This design was run with a modified .lib file in place of the original IHP SG13G2 PDK's. Gate delays, capacitances and power were changed (see the excerpt below), so these are not the results of the original IHP SG13G2. The PDK's .lef, .gds and wire RC files are unchanged.

File: src/rtl/switch_mcu_alu_exec.sv
// Multi-cycle RV32I integer execution unit for the switch MCU core.
// Reads operands from the regfile, computes ALU or iterative shift results, and writes back.
module switch_mcu_alu_exec #(
    parameter int XLEN       = 32,
    parameter int REG_AW     = 5,
    parameter int SHIFT_STEP = 1
) (
    input  logic              in_clk,
    input  logic              in_rst,
    input  logic              in_start,
    input  logic [3:0]        in_op,
    input  logic              in_use_imm,
    input  logic [11:0]       in_imm,
    input  logic [REG_AW-1:0] in_rs1,
    input  logic [REG_AW-1:0] in_rs2,
    input  logic [REG_AW-1:0] in_rd,
    output logic [REG_AW-1:0] out_raddr_1,
    output logic              out_ren_1,
    input  logic [XLEN-1:0]   in_rdata_1,
    output logic [REG_AW-1:0] out_raddr_2,
    output logic              out_ren_2,
    input  logic [XLEN-1:0]   in_rdata_2,
    output logic [REG_AW-1:0] out_waddr,
    output logic              out_wen,
    output logic [XLEN-1:0]   out_wdata,
    output logic              out_busy,
    output logic              out_done
);

    localparam int SAW = $clog2(XLEN);

    localparam logic [3:0] OP_ADD  = 4'd0;
    localparam logic [3:0] OP_SUB  = 4'd1;
    localparam logic [3:0] OP_SLL  = 4'd2;
    localparam logic [3:0] OP_SLT  = 4'd3;
    localparam logic [3:0] OP_SLTU = 4'd4;
    localparam logic [3:0] OP_XOR  = 4'd5;
    localparam logic [3:0] OP_SRL  = 4'd6;
    localparam logic [3:0] OP_SRA  = 4'd7;
    localparam logic [3:0] OP_OR   = 4'd8;
    localparam logic [3:0] OP_AND  = 4'd9;

    typedef enum logic [2:0] {
        S_IDLE,
        S_RD,
        S_EX,
        S_SHIFT,
        S_WB
    } state_t;

    state_t            state_q, state_d;
    logic [3:0]        op_q, op_d;
    logic              use_imm_q, use_imm_d;
    logic [11:0]       imm_q, imm_d;
    logic [REG_AW-1:0] rd_q, rd_d;
    logic [XLEN-1:0]   acc_q, acc_d;
    logic [SAW-1:0]    cnt_q, cnt_d;

    logic [REG_AW-1:0] raddr_1_q, raddr_1_d;
    logic              ren_1_q, ren_1_d;
    logic [REG_AW-1:0] raddr_2_q, raddr_2_d;
    logic              ren_2_q, ren_2_d;
    logic [REG_AW-1:0] waddr_q, waddr_d;
    logic              wen_q, wen_d;
    logic [XLEN-1:0]   wdata_q, wdata_d;
    logic              busy_q, busy_d;
    logic              done_q, done_d;

    logic [XLEN-1:0]   b_val;
    logic [XLEN-1:0]   alu_res;
    logic              alu_legal;
    logic              is_shift;
    logic [XLEN-1:0]   shift_res;
    logic [SAW-1:0]    cnt_next;
    logic              fin;
    logic              fin_legal;
    logic [XLEN-1:0]   fin_data;

    always_comb begin
        b_val     = use_imm_q ? {{(XLEN-12){imm_q[11]}}, imm_q} : in_rdata_2;
        alu_legal = 1'b1;
        alu_res   = '0;
        case (op_q)
            OP_ADD:  alu_res = in_rdata_1 + b_val;
            OP_SUB:  alu_res = in_rdata_1 - b_val;
            OP_SLT:  alu_res = {{(XLEN-1){1'b0}}, $signed(in_rdata_1) < $signed(b_val)};
            OP_SLTU: alu_res = {{(XLEN-1){1'b0}}, in_rdata_1 < b_val};
            OP_XOR:  alu_res = in_rdata_1 ^ b_val;
            OP_OR:   alu_res = in_rdata_1 | b_val;
            OP_AND:  alu_res = in_rdata_1 & b_val;
            OP_SLL, OP_SRL, OP_SRA: alu_res = '0;
            default: alu_legal = 1'b0;
        endcase
        is_shift = (op_q == OP_SLL) || (op_q == OP_SRL) || (op_q == OP_SRA);

        // Chain of single-bit stages: only the first min(cnt, SHIFT_STEP) are applied.
        shift_res = acc_q;
        for (int i = 0; i < SHIFT_STEP; i++) begin
            if (i < int'(cnt_q)) begin
                case (op_q)
                    OP_SLL:  shift_res = {shift_res[XLEN-2:0], 1'b0};
                    OP_SRA:  shift_res = {shift_res[XLEN-1], shift_res[XLEN-1:1]};
                    default: shift_res = {1'b0, shift_res[XLEN-1:1]};
                endcase
            end
        end
        cnt_next = (int'(cnt_q) > SHIFT_STEP) ? cnt_q - SAW'(SHIFT_STEP) : '0;
    end

    always_comb begin
        state_d   = state_q;
        op_d      = op_q;
        use_imm_d = use_imm_q;
        imm_d     = imm_q;
        rd_d      = rd_q;
        acc_d     = acc_q;
        cnt_d     = cnt_q;
        raddr_1_d = '0;
        ren_1_d   = 1'b0;
        raddr_2_d = '0;
        ren_2_d   = 1'b0;
        waddr_d   = '0;
        wen_d     = 1'b0;
        wdata_d   = '0;
        done_d    = 1'b0;
        fin       = 1'b0;
        fin_legal = 1'b1;
        fin_data  = '0;

        case (state_q)
            S_IDLE: begin
                if (in_start) begin
                    op_d      = in_op;
                    use_imm_d = in_use_imm;
                    imm_d     = in_imm;
                    rd_d      = in_rd;
                    ren_1_d   = 1'b1;
                    raddr_1_d = in_rs1;
                    if (!in_use_imm) begin
                        ren_2_d   = 1'b1;
                        raddr_2_d = in_rs2;
                    end
                    state_d = S_RD;
                end
            end
            S_RD: state_d = S_EX;
            S_EX: begin
                if (is_shift) begin
                    acc_d = in_rdata_1;
                    cnt_d = b_val[SAW-1:0];
                    if (b_val[SAW-1:0] == '0) begin
                        fin      = 1'b1;
                        fin_data = in_rdata_1;
                    end else begin
                        state_d = S_SHIFT;
                    end
                end else begin
                    fin       = 1'b1;
                    fin_legal = alu_legal;
                    fin_data  = alu_res;
                end
            end
            S_SHIFT: begin
                acc_d = shift_res;
                cnt_d = cnt_next;
                if (cnt_next == '0) begin
                    fin      = 1'b1;
                    fin_data = shift_res;
                end
            end
            S_WB:    state_d = S_IDLE;
            default: state_d = S_IDLE;
        endcase

        // Write-back outputs are registered on entry to WB so they line up with the WB cycle.
        if (fin) begin
            state_d = S_WB;
            done_d  = 1'b1;
            waddr_d = rd_q;
            if (fin_legal && (rd_q != '0)) begin
                wen_d   = 1'b1;
                wdata_d = fin_data;
            end
        end
        busy_d = (state_d != S_IDLE);
    end

    always_ff @(posedge in_clk or negedge in_rst) begin
        if (!in_rst) begin
            state_q   <= S_IDLE;
            op_q      <= '0;
            use_imm_q <= 1'b0;
            imm_q     <= '0;
            rd_q      <= '0;
            acc_q     <= '0;
            cnt_q     <= '0;
            raddr_1_q <= '0;
            ren_1_q   <= 1'b0;
            raddr_2_q <= '0;
            ren_2_q   <= 1'b0;
            waddr_q   <= '0;
            wen_q     <= 1'b0;
            wdata_q   <= '0;
            busy_q    <= 1'b0;
            done_q    <= 1'b0;
        end else begin
            state_q   <= state_d;
            op_q      <= op_d;
            use_imm_q <= use_imm_d;
            imm_q     <= imm_d;
            rd_q      <= rd_d;
            acc_q     <= acc_d;
            cnt_q     <= cnt_d;
            raddr_1_q <= raddr_1_d;
            ren_1_q   <= ren_1_d;
            raddr_2_q <= raddr_2_d;
            ren_2_q   <= ren_2_d;
            waddr_q   <= waddr_d;
            wen_q     <= wen_d;
            wdata_q   <= wdata_d;
            busy_q    <= busy_d;
            done_q    <= done_d;
        end
    end

    assign out_raddr_1 = raddr_1_q;
    assign out_ren_1   = ren_1_q;
    assign out_raddr_2 = raddr_2_q;
    assign out_ren_2   = ren_2_q;
    assign out_waddr   = waddr_q;
    assign out_wen     = wen_q;
    assign out_wdata   = wdata_q;
    assign out_busy    = busy_q;
    assign out_done    = done_q;

endmodule

File: config.mk
export PLATFORM = ihp-sg13g2
export DESIGN_NAME = switch_mcu_alu_exec
export DESIGN_NICKNAME = d
export VERILOG_FILES = /design/src/rtl/switch_mcu_alu_exec.sv
export SDC_FILE = /design/constraint.sdc
export NUM_CORES = 1
export LEC_CHECK = 0
export BUFFER_PORTS_ARGS = -buffer_cell sg13g2_buf_2
export CORE_ASPECT_RATIO = 1.5
export CORE_UTILIZATION = 50
export DETAILED_ROUTE_END_ITERATION = 16
export LIB_FILES = /design/modified/sg13g2_stdcell_typ_1p20V_25C.lib
export PLACE_DENSITY = 0.71
export SYNTH_ARGS = -nofsm -noshare
export SYNTH_HDL_FRONTEND = slang
export SYNTH_SLANG_ARGS = --single-unit
File: constraint.sdc
create_clock -name in_clk -period 10.8 [get_ports in_clk]
set_clock_uncertainty 0.05 [all_clocks]
set_input_delay 2.16 -clock in_clk [delete_from_list [all_inputs] [get_ports in_clk]]
set_output_delay 2.16 -clock in_clk [all_outputs]
set_load 0.03 [all_outputs]
File: ihp-sg13g2_excerpts/config.mk
# Excerpt of ihp-sg13g2/config.mk
# A value set with ?= is a default, which the design's own settings replace.
export DONT_USE_CELLS += \
sg13g2_lgcp_1 \
sg13g2_sighold \
sg13g2_slgcp_1 \
sg13g2_dfrbp_2
export CORE_MARGIN ?= 17.5
export PLACE_DENSITY ?= 0.65
export MIN_ROUTING_LAYER    ?= Metal2
export MAX_ROUTING_LAYER    ?= Metal5
File: ihp-sg13g2_excerpts/tech.lef
# Excerpt of ihp-sg13g2/lef/sg13g2_tech.lef
LAYER Metal1
  TYPE ROUTING ;
  DIRECTION HORIZONTAL ;
  PITCH 0.42 ;
  WIDTH 0.16 ;
END Metal1
LAYER Metal2
  TYPE ROUTING ;
  DIRECTION VERTICAL ;
  PITCH 0.48 ;
  WIDTH 0.20 ;
END Metal2
LAYER Metal3
  TYPE ROUTING ;
  DIRECTION HORIZONTAL ;
  PITCH 0.42 ;
  WIDTH 0.20 ;
END Metal3
LAYER Metal4
  TYPE ROUTING ;
  DIRECTION VERTICAL ;
  PITCH 0.48 ;
  WIDTH 0.20 ;
END Metal4
LAYER Metal5
  TYPE ROUTING ;
  DIRECTION HORIZONTAL ;
  PITCH 0.42 ;
  WIDTH 0.20 ;
END Metal5
# Excerpt of ihp-sg13g2/lef/sg13g2_stdcell.lef
SITE CoreSite
  CLASS CORE ;
  SIZE 0.48 BY 3.78 ;
END CoreSite
File: ihp-sg13g2_excerpts/setRC.tcl
# Excerpt of ihp-sg13g2/setRC.tcl
# kohm/um and pF/um, for estimates until the routed wires are extracted.
set_layer_rc -layer Metal2 -resistance 2.53519E-03 -capacitance 1.69121E-04
set_layer_rc -layer Metal3 -resistance 1.54329E-03 -capacitance 1.82832E-04
set_layer_rc -layer Metal4 -resistance 6.31424E-04 -capacitance 1.66454E-04
set_layer_rc -layer Metal5 -resistance 6.84051E-04 -capacitance 8.57431E-05
set_wire_rc -signal -resistance 2.07259E-03 -capacitance 1.73072E-04
set_wire_rc -clock -resistance 2.48603E-03 -capacitance 1.44812E-04
File: ihp-sg13g2_excerpts/modified/cells.lib
/* modified .lib: these are not the original PDK's values */
/* Excerpt of the modified library that the flow read. It holds, for a selection of cell families,
   the type with the most total area after synthesis. It also covers part of the worst setup path
   after synthesis. Delay tables are given for some arcs of that path, cut to the rows and columns
   near its slews and loads. Where several tables fit an arc's edges, the slowest sets its delay;
   tables that set no delay on this path are left out. Further tables are examples, with their first
   few index points only. Other cells, attributes and tables are omitted. */
/* /design/modified/sg13g2_stdcell_typ_1p20V_25C.lib (modified) */
library (sg13g2_stdcell_typ_1p20V_25C) {
  delay_model : table_lookup;
  capacitive_load_unit (1,pf);
  leakage_power_unit : "1pW";
  time_unit : "1ns";
  voltage_unit : "1V";
  input_threshold_pct_fall : 50;
  input_threshold_pct_rise : 50;
  nom_voltage : 1.2;
  output_threshold_pct_fall : 50;
  output_threshold_pct_rise : 50;
  slew_lower_threshold_pct_fall : 20;
  slew_lower_threshold_pct_rise : 20;
  slew_upper_threshold_pct_fall : 80;
  slew_upper_threshold_pct_rise : 80;
  power_lut_template (POWER_7x7ds1) {
    variable_1 : input_transition_time;
    variable_2 : total_output_net_capacitance;
  }
  lu_table_template (TIMING_DELAY_7x7ds1) {
    variable_1 : input_net_transition;
    variable_2 : total_output_net_capacitance;
  }
  power_lut_template (passive_POWER_7x1ds1) {
    variable_1 : input_transition_time;
  }
  cell (sg13g2_a21oi_1) {
    area : 9.072;
    cell_leakage_power : 121.346;
    pin (Y) {
      direction : "output";
      function : "!((A1*A2)+B1)";
      internal_power () {
        related_pin : "B1";
        rise_power (POWER_7x7ds1) {
          index_1 ("0.0186, 0.0966, 0.174");
          index_2 ("0.001, 0.0234");
          values ( \
            "0.00262369, 0.00314717", \
            "0.00255414, 0.00285601", \
            "0.00273431, 0.00276645" \
          );
        }
      }
    }
    pin (A1) {
      direction : "input";
      capacitance : 0.00364684;
    }
    pin (A2) {
      direction : "input";
      capacitance : 0.00368988;
    }
    pin (B1) {
      direction : "input";
      capacitance : 0.00348273;
    }
  }
  cell (sg13g2_a221oi_1) {
    area : 14.5152;
    pin (Y) {
      direction : "output";
      function : "!((A1*A2)+(B1*B2)+C1)";
      timing () {
        related_pin : "C1";
        timing_sense : negative_unate;
        timing_type : combinational;
        when : "(!A1 * !A2 * B1 * !B2)";
        cell_fall (TIMING_DELAY_7x7ds1) {
          index_1 ("0.0186, 0.0966");
          index_2 ("0.001, 0.0234");
          values ( \
            "0.030451, 0.0927575", \
            "0.0607979, 0.149123" \
          );
        }
      }
    }
    pin (A1) {
      direction : "input";
      capacitance : 0.00358953;
    }
    pin (A2) {
      direction : "input";
      capacitance : 0.00363299;
    }
    pin (B1) {
      direction : "input";
      capacitance : 0.00353868;
    }
    pin (B2) {
      direction : "input";
      capacitance : 0.00365491;
    }
    pin (C1) {
      direction : "input";
      capacitance : 0.00345564;
    }
  }
  cell (sg13g2_and2_1) {
    area : 9.072;
    cell_leakage_power : 108.712;
    pin (X) {
      direction : "output";
      function : "(A*B)";
      timing () {
        related_pin : "B";
        timing_sense : positive_unate;
        timing_type : combinational;
        cell_fall (TIMING_DELAY_7x7ds1) {
          index_1 ("0.0186, 0.0966");
          index_2 ("0.001, 0.0234");
          values ( \
            "0.0718904, 0.138019", \
            "0.113918, 0.18137" \
          );
        }
      }
    }
    pin (A) {
      direction : "input";
      capacitance : 0.0022883;
    }
    pin (B) {
      direction : "input";
      capacitance : 0.00228251;
    }
  }
  cell (sg13g2_buf_1) {
    area : 7.2576;
    cell_leakage_power : 140.103;
    pin (X) {
      direction : "output";
      function : "A";
    }
    pin (A) {
      direction : "input";
      capacitance : 0.00201442;
    }
  }
  cell (sg13g2_buf_2) {
    area : 9.072;
    pin (X) {
      direction : "output";
      function : "A";
      timing () {
        related_pin : "A";
        timing_sense : positive_unate;
        timing_type : combinational;
        cell_rise (TIMING_DELAY_7x7ds1) {
          index_1 ("0.0966, 0.174, 0.3294");
          index_2 ("0.001, 0.0468, 0.078");
          values ( \
            "0.107535, 0.189431, 0.239706", \
            "0.135393, 0.218993, 0.269345", \
            "0.175711, 0.264175, 0.313706" \
          );
        }
      }
    }
    pin (A) {
      direction : "input";
      capacitance : 0.00233114;
    }
  }
  cell (sg13g2_dfrbpq_1) {
    area : 48.9888;
    cell_leakage_power : 571.778;
    pin (Q) {
      direction : "output";
      function : "IQ";
      timing () {
        related_pin : "CLK";
        timing_sense : non_unate;
        timing_type : rising_edge;
        cell_rise (TIMING_DELAY_7x7ds1) {
          index_1 ("0.0186, 0.0966");
          index_2 ("0.001, 0.0234");
          values ( \
            "0.128176, 0.181676", \
            "0.158984, 0.212956" \
          );
        }
      }
    }
    pin (CLK) {
      direction : "input";
      capacitance : 0.00243732;
      internal_power () {
        rise_power (passive_POWER_7x1ds1) {
          index_1 ("0.0186, 0.0966");
          values ( \
            "0.0146922, 0.0141785" \
          );
        }
      }
    }
    pin (D) {
      direction : "input";
      capacitance : 0.00124927;
    }
    pin (RESET_B) {
      direction : "input";
      capacitance : 0.00447626;
    }
    ff (IQ,IQN) {
      clear : "RESET_B'";
      clocked_on : "CLK";
      next_state : "D";
    }
  }
  cell (sg13g2_inv_1) {
    area : 5.4432;
    cell_leakage_power : 49.1425;
    pin (Y) {
      direction : "output";
      function : "!(A)";
      timing () {
        related_pin : "A";
        timing_sense : negative_unate;
        timing_type : combinational;
        cell_rise (TIMING_DELAY_7x7ds1) {
          index_1 ("0.0186, 0.0966, 0.174");
          index_2 ("0.001, 0.0234, 0.039");
          values ( \
            "0.0172743, 0.0713134, 0.107635", \
            "0.0334601, 0.106998, 0.144767", \
            "0.0415458, 0.135265, 0.177439" \
          );
        }
      }
    }
    pin (A) {
      direction : "input";
      capacitance : 0.00266673;
    }
  }
  cell (sg13g2_mux2_1) {
    area : 18.144;
    cell_leakage_power : 172.437;
    pin (X) {
      direction : "output";
      function : "(!S*A0)+(S*A1)";
      timing () {
        related_pin : "A0";
        timing_sense : positive_unate;
        timing_type : combinational;
        cell_fall (TIMING_DELAY_7x7ds1) {
          index_1 ("0.0186, 0.0966, 0.174");
          index_2 ("0.001, 0.0234, 0.039");
          values ( \
            "0.0826076, 0.145874, 0.177729", \
            "0.109466, 0.173658, 0.205673", \
            "0.129813, 0.195933, 0.2282" \
          );
        }
      }
    }
    pin (A0) {
      direction : "input";
      capacitance : 0.00258591;
    }
    pin (A1) {
      direction : "input";
      capacitance : 0.00268269;
    }
    pin (S) {
      direction : "input";
      capacitance : 0.00469679;
    }
  }
  cell (sg13g2_nand2_1) {
    area : 7.2576;
    cell_leakage_power : 54.4346;
    pin (Y) {
      direction : "output";
      function : "!(A*B)";
      timing () {
        related_pin : "B";
        timing_sense : negative_unate;
        timing_type : combinational;
        cell_fall (TIMING_DELAY_7x7ds1) {
          index_1 ("0.0186, 0.0966");
          index_2 ("0.001, 0.0234");
          values ( \
            "0.0417225, 0.152528", \
            "0.0710363, 0.196421" \
          );
        }
      }
    }
    pin (A) {
      direction : "input";
      capacitance : 0.00291479;
    }
    pin (B) {
      direction : "input";
      capacitance : 0.0030079;
    }
  }
  cell (sg13g2_nor2_1) {
    area : 7.2576;
    cell_leakage_power : 58.8757;
    pin (Y) {
      direction : "output";
      function : "!(A+B)";
      timing () {
        related_pin : "A";
        timing_sense : negative_unate;
        timing_type : combinational;
        cell_rise (TIMING_DELAY_7x7ds1) {
          index_1 ("0.0186, 0.0966, 0.174");
          index_2 ("0.001, 0.0234");
          values ( \
            "0.04027, 0.166", \
            "0.0629862, 0.195878", \
            "0.0753293, 0.221948" \
          );
        }
      }
    }
    pin (A) {
      direction : "input";
      capacitance : 0.00343597;
    }
    pin (B) {
      direction : "input";
      capacitance : 0.00329854;
    }
  }
  cell (sg13g2_o21ai_1) {
    area : 9.072;
    cell_leakage_power : 129.173;
    pin (Y) {
      direction : "output";
      function : "!((A1+A2)*B1)";
      timing () {
        related_pin : "A1";
        timing_sense : negative_unate;
        timing_type : combinational;
        cell_fall (TIMING_DELAY_7x7ds1) {
          index_1 ("0.0966, 0.174, 0.3294, 0.6408");
          index_2 ("0.001, 0.0234");
          values ( \
            "0.100301, 0.24188", \
            "0.123144, 0.282628", \
            "0.152714, 0.348732", \
            "0.188501, 0.449987" \
          );
        }
      }
      internal_power () {
        related_pin : "B1";
        rise_power (POWER_7x7ds1) {
          index_1 ("0.0186, 0.0966");
          index_2 ("0.001, 0.0234");
          values ( \
            "0.00258921, 0.00337439", \
            "0.00235473, 0.00301353" \
          );
        }
      }
    }
    pin (A1) {
      direction : "input";
      capacitance : 0.00367499;
    }
    pin (A2) {
      direction : "input";
      capacitance : 0.00364125;
    }
    pin (B1) {
      direction : "input";
      capacitance : 0.0034985;
    }
  }
  cell (sg13g2_or2_1) {
    area : 9.072;
    cell_leakage_power : 103.406;
    pin (X) {
      direction : "output";
      function : "(A+B)";
      timing () {
        related_pin : "A";
        timing_sense : positive_unate;
        timing_type : combinational;
        cell_rise (TIMING_DELAY_7x7ds1) {
          index_1 ("0.0186, 0.0966, 0.174");
          index_2 ("0.001, 0.0234");
          values ( \
            "0.0715857, 0.155373", \
            "0.118784, 0.203236", \
            "0.149221, 0.234777" \
          );
        }
      }
    }
    pin (A) {
      direction : "input";
      capacitance : 0.002765;
    }
    pin (B) {
      direction : "input";
      capacitance : 0.00257277;
    }
  }
  cell (sg13g2_xnor2_1) {
    area : 14.5152;
    cell_leakage_power : 202.558;
    pin (Y) {
      direction : "output";
      function : "!(A^B)";
    }
    pin (A) {
      direction : "input";
      capacitance : 0.00624019;
    }
    pin (B) {
      direction : "input";
      capacitance : 0.00564802;
    }
  }
  cell (sg13g2_xor2_1) {
    area : 14.5152;
    pin (X) {
      direction : "output";
      function : "(A^B)";
      timing () {
        related_pin : "A";
        timing_sense : positive_unate;
        timing_type : combinational;
        when : "!B";
        cell_rise (TIMING_DELAY_7x7ds1) {
          index_1 ("0.0186, 0.0966, 0.174");
          index_2 ("0.001, 0.0234, 0.039");
          values ( \
            "0.105598, 0.302291, 0.435254", \
            "0.159792, 0.355489, 0.488781", \
            "0.19641, 0.391177, 0.524208" \
          );
        }
      }
    }
    pin (A) {
      direction : "input";
      capacitance : 0.00637725;
    }
    pin (B) {
      direction : "input";
      capacitance : 0.00570053;
    }
  }
}
Results with the modified .lib:
# After elaboration in Yosys (flattened, before gate mapping)
# Index checks and enable logic that the tools add are counted.
word_totals:
  reg_bits: 114
  latch_bits: 0
  ramBits: 0
  mem_bits_ro: 0
  output_inout_bits: 52
  n_memories: 0
classes:
  addsub: 3
  mul: 0
  n_div: 0
  n_lt_le_gt_ge: 4
  eq_ne: 13
  shift: 0
  n_mux: 41
  n_bitwise: 3
  reduce_logical: 13
ops:
  columns: ["op", "n"]
  rows:
  - ["$mux 32", 8]
  - ["$pmux 32 s7", 1]
  - ["$pmux 32 s2", 3]
  - ["$lt 32x32->1", 2]
  - ["$mux 5", 8]
  - ["$add 32x32->32", 1]
  - ["$and 32x32->32", 1]
  - ["$or 32x32->32", 1]
  - ["$sub 32x32->32", 1]
  - ["$xor 32x32->32", 1]
  - ["$eq 4x3->1 const B", 4]
  - ["$mux 1", 14]
  - ["$mux 3", 4]
  - ["$pmux 3 s4", 1]
  - ["$logic_not 5->1", 2]
  - ["$pmux 5 s2", 1]
  - ["$reduce_or 10->1", 1]
  - ["$eq 4x2->1 const B", 2]
  - ["$eq 4x4->1 const B", 2]
  - ["$eq 3x2->1 const B", 2]
  - ["$gt 5x1->1 const B", 1]
  - ["$lt 1x5->1 const A", 1]
  - ["$reduce_bool 5->1", 1]
  - ["$sub 5x1->5 const B", 1]
  - ["11 further kinds", 13]

# Logic depth before layout (Yosys ltp)
logic_depth:
  ltp_word: 8
  mapped_depth: 24

# Worst setup path before layout
# OpenSTA, ideal clock, no wires.
synth_path:
  kind: "in2reg"
  start: "in in_rdata_2[0]"
  end: "reg wdata_q[29], in the netlist out_wdata[29]"
  arrival_ps: 5210
  slack_ps: 5422
  path_stages: 20
  n_path_buf: 4
  path_cell_list: "mux2_1 -> buf_8 -> and2_1 -> a221oi_1 -> a22oi_1 -> a221oi_1 -> o21ai_1 -> a221oi_1 -> buf_2 -> nand2_2 -> a221oi_1 -> a21o_1 -> buf_8 -> a221oi_1 -> buf_4 -> o21ai_1 -> a21o_1 -> xor2_1 -> nand2_1 -> a221oi_1"
synth_via:
  elab_chain_len: 7
synth_rtl:
  columns: ["item", "line_no", "source"]
  rows:
  - ["start, declared", "22", "input logic [XLEN-1:0] in_rdata_2,"]
  - ["$mux 32 (*)", "80", "b_val = use_imm_q ? {{(XLEN-12){imm_q[11]}}, imm_q} : in_rdata_2;"]
  - ["$sub 32x32->32, or another cell as far along", "85", "OP_SUB: alu_res = in_rdata_1 - b_val;"]
  - ["$pmux 32 s7 / $mux 32 (equally long branches)", "83, 151", null]
  - ["$mux 32", "148", "if (is_shift) begin"]
  - ["$pmux 32 s2", "130", "case (state_q)"]
  - ["$mux 32", "180", "if (fin_legal && (rd_q != '0)) begin"]
  - ["$mux 32 (*)", "176", "if (fin) begin"]
  - ["net wdata_d[29]", "65", "logic [XLEN-1:0] wdata_q, wdata_d;"]
  - ["end signal, assigned", "220", "wdata_q <= wdata_d;"]
  - ["end, declared", "65", null]
# Mark *: on every way through the listed nets, which the timed path passes. The rest lies on a longest branch.
# A chain may end at the register's enable or synchronous reset.

# Final worst setup path
# Ends and elaborated chain as after synthesis.

# Cells and area after synthesis, for the excerpt's cell types
synth_cells_by_type:
  columns: ["cell_type", "n", "total_area_um2"]
  rows:
  - ["dfrbpq_1", 113, 5535.7]
  - ["o21ai_1", 204, 1850.7]
  - ["a21oi_1", 185, 1678.3]
  - ["nand2_1", 162, 1175.7]
  - ["nor2_1", 139, 1008.8]
  - ["buf_1", 135, 979.8]
  - ["mux2_1", 42, 762.0]
  - ["xnor2_1", 41, 595.1]
  - ["a221oi_1", 37, 537.1]
  - ["and2_1", 48, 435.5]
  - ["xor2_1", 20, 290.3]
  - ["inv_1", 48, 261.3]
  - ["buf_2", 13, 117.9]
  - ["or2_1", 7, 63.5]
  - ["types not in the excerpt (21)", 307, 3365.0]
  - ["total", 1501, 18656.7]

# Worst setup path after synthesis, arc by arc
# OpenSTA, ideal clock, no wires.
synth_path_start:
  kind: "in2reg"
  input_arrival_ns: 2.1600
synth_path_arcs:
  columns: ["cell_type", "pins", "edge_in_out", "input_transition_ns", "load_pF", "arc_delay_ns"]
  rows:
  - ["mux2_1", "A0 -> X", "fall -> fall", 0.0000, 0.0075, 0.0945]
  - ["buf_8", "A -> X", "fall -> fall", 0.0407, 0.0271, 0.0952]
  - ["and2_1", "B -> X", "fall -> fall", 0.0304, 0.0036, 0.0859]
  - ["a221oi_1", "A2 -> Y", "fall -> rise", 0.0271, 0.0175, 0.3251]
  - ["a22oi_1", "A1 -> Y", "rise -> fall", 0.3432, 0.0166, 0.2846]
  - ["a221oi_1", "B2 -> Y", "fall -> rise", 0.2125, 0.0073, 0.2728]
  - ["o21ai_1", "A1 -> Y", "rise -> fall", 0.2112, 0.0108, 0.2041]
  - ["a221oi_1", "A1 -> Y", "fall -> rise", 0.1406, 0.0024, 0.1922]
  - ["buf_2", "A -> X", "rise -> rise", 0.1225, 0.0223, 0.1552]
  - ["nand2_2", "A -> Y", "rise -> fall", 0.0683, 0.0036, 0.0566]
  - ["a221oi_1", "A1 -> Y", "fall -> rise", 0.0472, 0.0033, 0.1664]
  - ["a21o_1", "B1 -> X", "rise -> rise", 0.1356, 0.0078, 0.1433]
  - ["buf_8", "A -> X", "rise -> rise", 0.0576, 0.0174, 0.0935]
  - ["a221oi_1", "C1 -> Y", "rise -> fall", 0.0277, 0.0032, 0.0403]
  - ["buf_4", "A -> X", "fall -> fall", 0.0932, 0.0238, 0.1314]
  - ["o21ai_1", "A1 -> Y", "fall -> rise", 0.0405, 0.0071, 0.1618]
  - ["a21o_1", "A2 -> X", "rise -> rise", 0.1562, 0.0064, 0.1864]
  - ["xor2_1", "A -> X", "rise -> rise", 0.0549, 0.0031, 0.1494]
  - ["nand2_1", "B -> Y", "rise -> fall", 0.0831, 0.0036, 0.0800]
  - ["a221oi_1", "B1 -> Y", "fall -> rise", 0.0491, 0.0012, 0.1307]
synth_capture:
  arrival_ns: 5.2096
  t_required_ns: 10.6312
  slack_ns: 5.4216

Results with the modified .lib:
==> run_results.csv <==
group,metric,value,unit
floorplanning,dieWidth,193,µm
floorplanning,core_area,36900,µm²
clocking,cts_setup_buffers,0,
sta,hold_viol,0,
yosys,ys_ff_latch,113,
place,post-place-ws,4390,ps
sta,slew_headroom,74.5,%
setup_path,cpMostUsedCell,"a221oi_1",
drt,route.detailed.drc,0,
yosys,synth-xor-area-share,4.75,%
drt,num_vias,11600,
setup_path,critPathKind,"in -> reg",
floorplanning,taps,0,
clocking,h-tree-depth,5,
setup_path,start_kind,"input port",
drt,ant_nets,0,
layout,drive_gt1_share,12.6,%
place,io_buffers,150,
floorplanning,rows,62,
layout,seq_area,5540,µm²
drt,dr.pass1.iters,5,
floorplanning,io_pins,151,
min_path,hp-class,"reg -> reg",
yosys,synthSimpleGateAreaFrac,23.9,%
setup_path,worstPathArrival,6380,ps
yosys,syn-num-nets,1600,
clocking,clock_latency,440,ps
setup_path,cp_cell_sequence,"buf_2 -> mux2_1 -> buf_1 -> and2_1 -> a221oi_1 -> a22oi_1 -> a221oi_1 -> o21ai_1 -> a221oi_1 -> nand2_2 -> a221oi_1 -> a21o_1 -> a221oi_1 -> o21ai_1 -> a21o_1 -> xor2_1 -> nand2_1 -> a221oi_1",
clocking,hold_buffers,0,
min_path,min_from,"rd_q[3]$_DFFE_PN0P_",
sta,period_minus_slack,6140,ps
floorplanning,dieArea,52300,µm²
flow_run,drv_cap,0,
yosys,syn_avg_cell_area,12.4,µm²
yosys,synthCells,1501,
yosys,synth_compound_area_share,28.9,%
status,violations,"max-fanout violations",
drt,wire_per_inst,28.3,µm
layout,nets,1774,
yosys,muxShareOfSynthArea,4.08,%
min_path,worstHoldEndpoint,"out_waddr[3]$_DFF_PN0_",
setup_path,required,11040,ps
setup_path,r2r_slack,5740,ps
yosys,yosysWarnings,1,
layout,n_antenna_cell,0,
setup_path,worst_path_max_delay_cell,"a221oi_1",
setup_path,critPathCaptureType,"register",
global_routing,grt_pass1_vias,10800,
place,dp_hpwl,38.5,mm
floorplanning,die_h,272,µm
layout,multiInputGateArea,11500,µm²
place,routabilityCongestion,0.537,
sta,max_freq,163,MHz
floorplanning,start_util,50.6,%
clocking,cts_resized,0,
yosys,yosysSeqAreaShare,29.7,%
global_routing,grt_pass1_wl,73.1,mm
clocking,cts_made_buffers,49,
sta,drv_slew,0,
global_routing,antenna_found_initial,0,
setup_path,cp.buffers_inverters,2,
drt,wl,47.7,mm
sta,tightestPinTransition,639,ps
clocking,clock-root-buffer,"buf_8",
setup_path,rr_endpoint,"out_wdata[30]$_DFF_PN0_",
yosys,syn_area,18700,µm²
drt,drt_iter0_drc,972,
min_path,whs_path_depth,1,
sta,drv_fanout,1,
clocking,path_clk_slew,30,ps
clocking,clock_path_buffers,3,
clocking,cts.sinks,113,
clocking,cts_tree,"done",
setup_path,slowest_delay,580,ps
setup_path,crit_fanout,8,
setup_path,crit_family,"compound AO/OA/AOI/OAI gates",
sta,timing.final.ws_setup,4660,ps
layout,area_delta_synth_final,13.7,%
global_routing,grt.total_usage,12.0,%
yosys,synth_comb_area_leader,"compound AO/OA/AOI/OAI gates",
status,status,"finished, violations left",
yosys,ys_types,35,
sta,tns,0,ps
setup_path,ff2ff_path_depth,20,
power_and_ir_drop,peakVddDrop,2.67,mV
layout,fillCellCount,2167,
drt,via_per_inst,6.86,
sta,finalSetupViolCount,0,
power_and_ir_drop,power_density,180,nW/µm²
power_and_ir_drop,leakagePower,1390,nW
sta,grt_setup_unrepaired,"false",
global_routing,grt_overflow_total,0,
global_routing,grt_max_degree,17,
setup_path,r2r_start,"use_imm_q$_DFFE_PN0P_",
sta,fin_crit_sh,56.8,%
through the flow:
| step | instances | power [W] | hold WS [ps] | area (µm²) | util (%) |
|---|---|---|---|---|---|
| finish | 1688 | 0.00382 | 200 | 21200 | 57.5 |
| global route | 1688 | 0.00401 | 216 | 21200 | 57.5 |
| CTS | 1688 | 0.00381 | 200 | 21200 | 57.5 |
| detailed placement | 1624 | 0.00281 | 199 | 19600 | 53.2 |
| global placement | 1624 | 0.00278 | 194 | 19600 | 53.2 |
| floorplan | 1501 | 0.00249 | 183 | 18700 | - |
placed cells by master, fill, tap and decap left out, drive strengths merged:
cell and n:
nand3b 6, nand4 4, buf 334, inv 64, or3 3, nand2 164
and2 48, xor2 20, and3 6, nor4 13, xnor2 41, and4 4
a21o 39, o21ai 204, nand2b 22, nor3 34, a21oi 191, dfrbpq 113
a22oi 68, nor2b 37, nor2 141, mux2 42, nand3 44, a221oi 37
or4 2, or2 7
worst max-delay path by stage:
stage,slack [ps],endpoint,start,depth (start not counted)
finish,4660,out_wdata[29]$_DFF_PN0_,in_rdata_2[0],18
global route,4350,out_wdata[29]$_DFF_PN0_,in_rdata_2[1],18
CTS,4810,out_wdata[29]$_DFF_PN0_,in_rdata_2[0],18
detailed placement,4390,out_wdata[29]$_DFF_PN0_,in_rdata_2[1],18
global placement,4530,out_wdata[29]$_DFF_PN0_,in_rdata_2[1],18
floorplan,5420,out_wdata[29]$_DFF_PN0_,in_rdata_2[0],20
Yosys cell counts (all sizes together):
library cell | count | share of area, %
o21ai | 204 | 9.9
a21oi | 191 | 9.5
nand2 | 164 | 6.4
buf | 162 | 7.3
nor2 | 141 | 5.5
dfrbpq | 113 | 30
a22oi | 68 | 4.0
inv | 49 | 1.5
and2 | 48 | 2.3
nand3 | 44 | 2.1
mux2 | 42 | 4.1
xnor2 | 41 | 3.2
a21o | 39 | 2.7
a221oi | 37 | 2.9
nor2b | 37 | 1.8
nor3 | 34 | 1.7
nand2b | 22 | 1.1
xor2 | 20 | 1.6
nor4 | 13 | 0.82
or2 | 7 | 0.34
and3 | 6 | 0.41
nand3b | 6 | 0.41
and4 | 4 | 0.31
nand4 | 4 | 0.23
or3 | 3 | 0.20
or4 | 2 | 0.16
state kept, by name, summed over array words and instances, names as in the netlist:
| register | flops |
|---|---|
| use_imm_q | 1 |
| state_q | 2 |
| out_wdata | 32 |
| out_raddr_2 | 5 |
| acc_q | 32 |
| out_ren_2 | 1 |
| out_busy | 1 |
| cnt_q | 5 |
| out_wen | 1 |
| out_waddr | 5 |
| rd_q | 5 |
| out_ren_1 | 1 |
| out_raddr_1 | 5 |
| out_done | 1 |
| op_q | 4 |
| imm_q | 12 |
layer usage:
layer   track usage [%]  wire [µm]  vias to the layer above
Metal5                0         16                        -
Metal4            0.368       3660                        3
Metal3             18.0      20300                      583
Metal2             30.9      23700                     5320
Metal1                -          -                     5674
final cells by class:
class | count | area share (%)
Clock buffer | 49 | 7.09
Inverter | 49 | 1.28
Sequential cell | 113 | 26.1
Multi-Input combinational cell | 1177 | 54.1
Timing Repair Buffer | 285 | 11.0
Clock inverter | 15 | 0.385
logic make-up after synthesis:
group	Yosys count
compound gates	539
simple gates	535
buf+inv	211
flops	113
xor+xnor	61
mux	42
where the power goes:
part	switching, W	internal (W)
Clock	0.000164	0.000828
Combinational	0.000956	0.000724
Sequential	0.0000809	0.00107
Note: power is estimated with default switching activity, not from simulation.
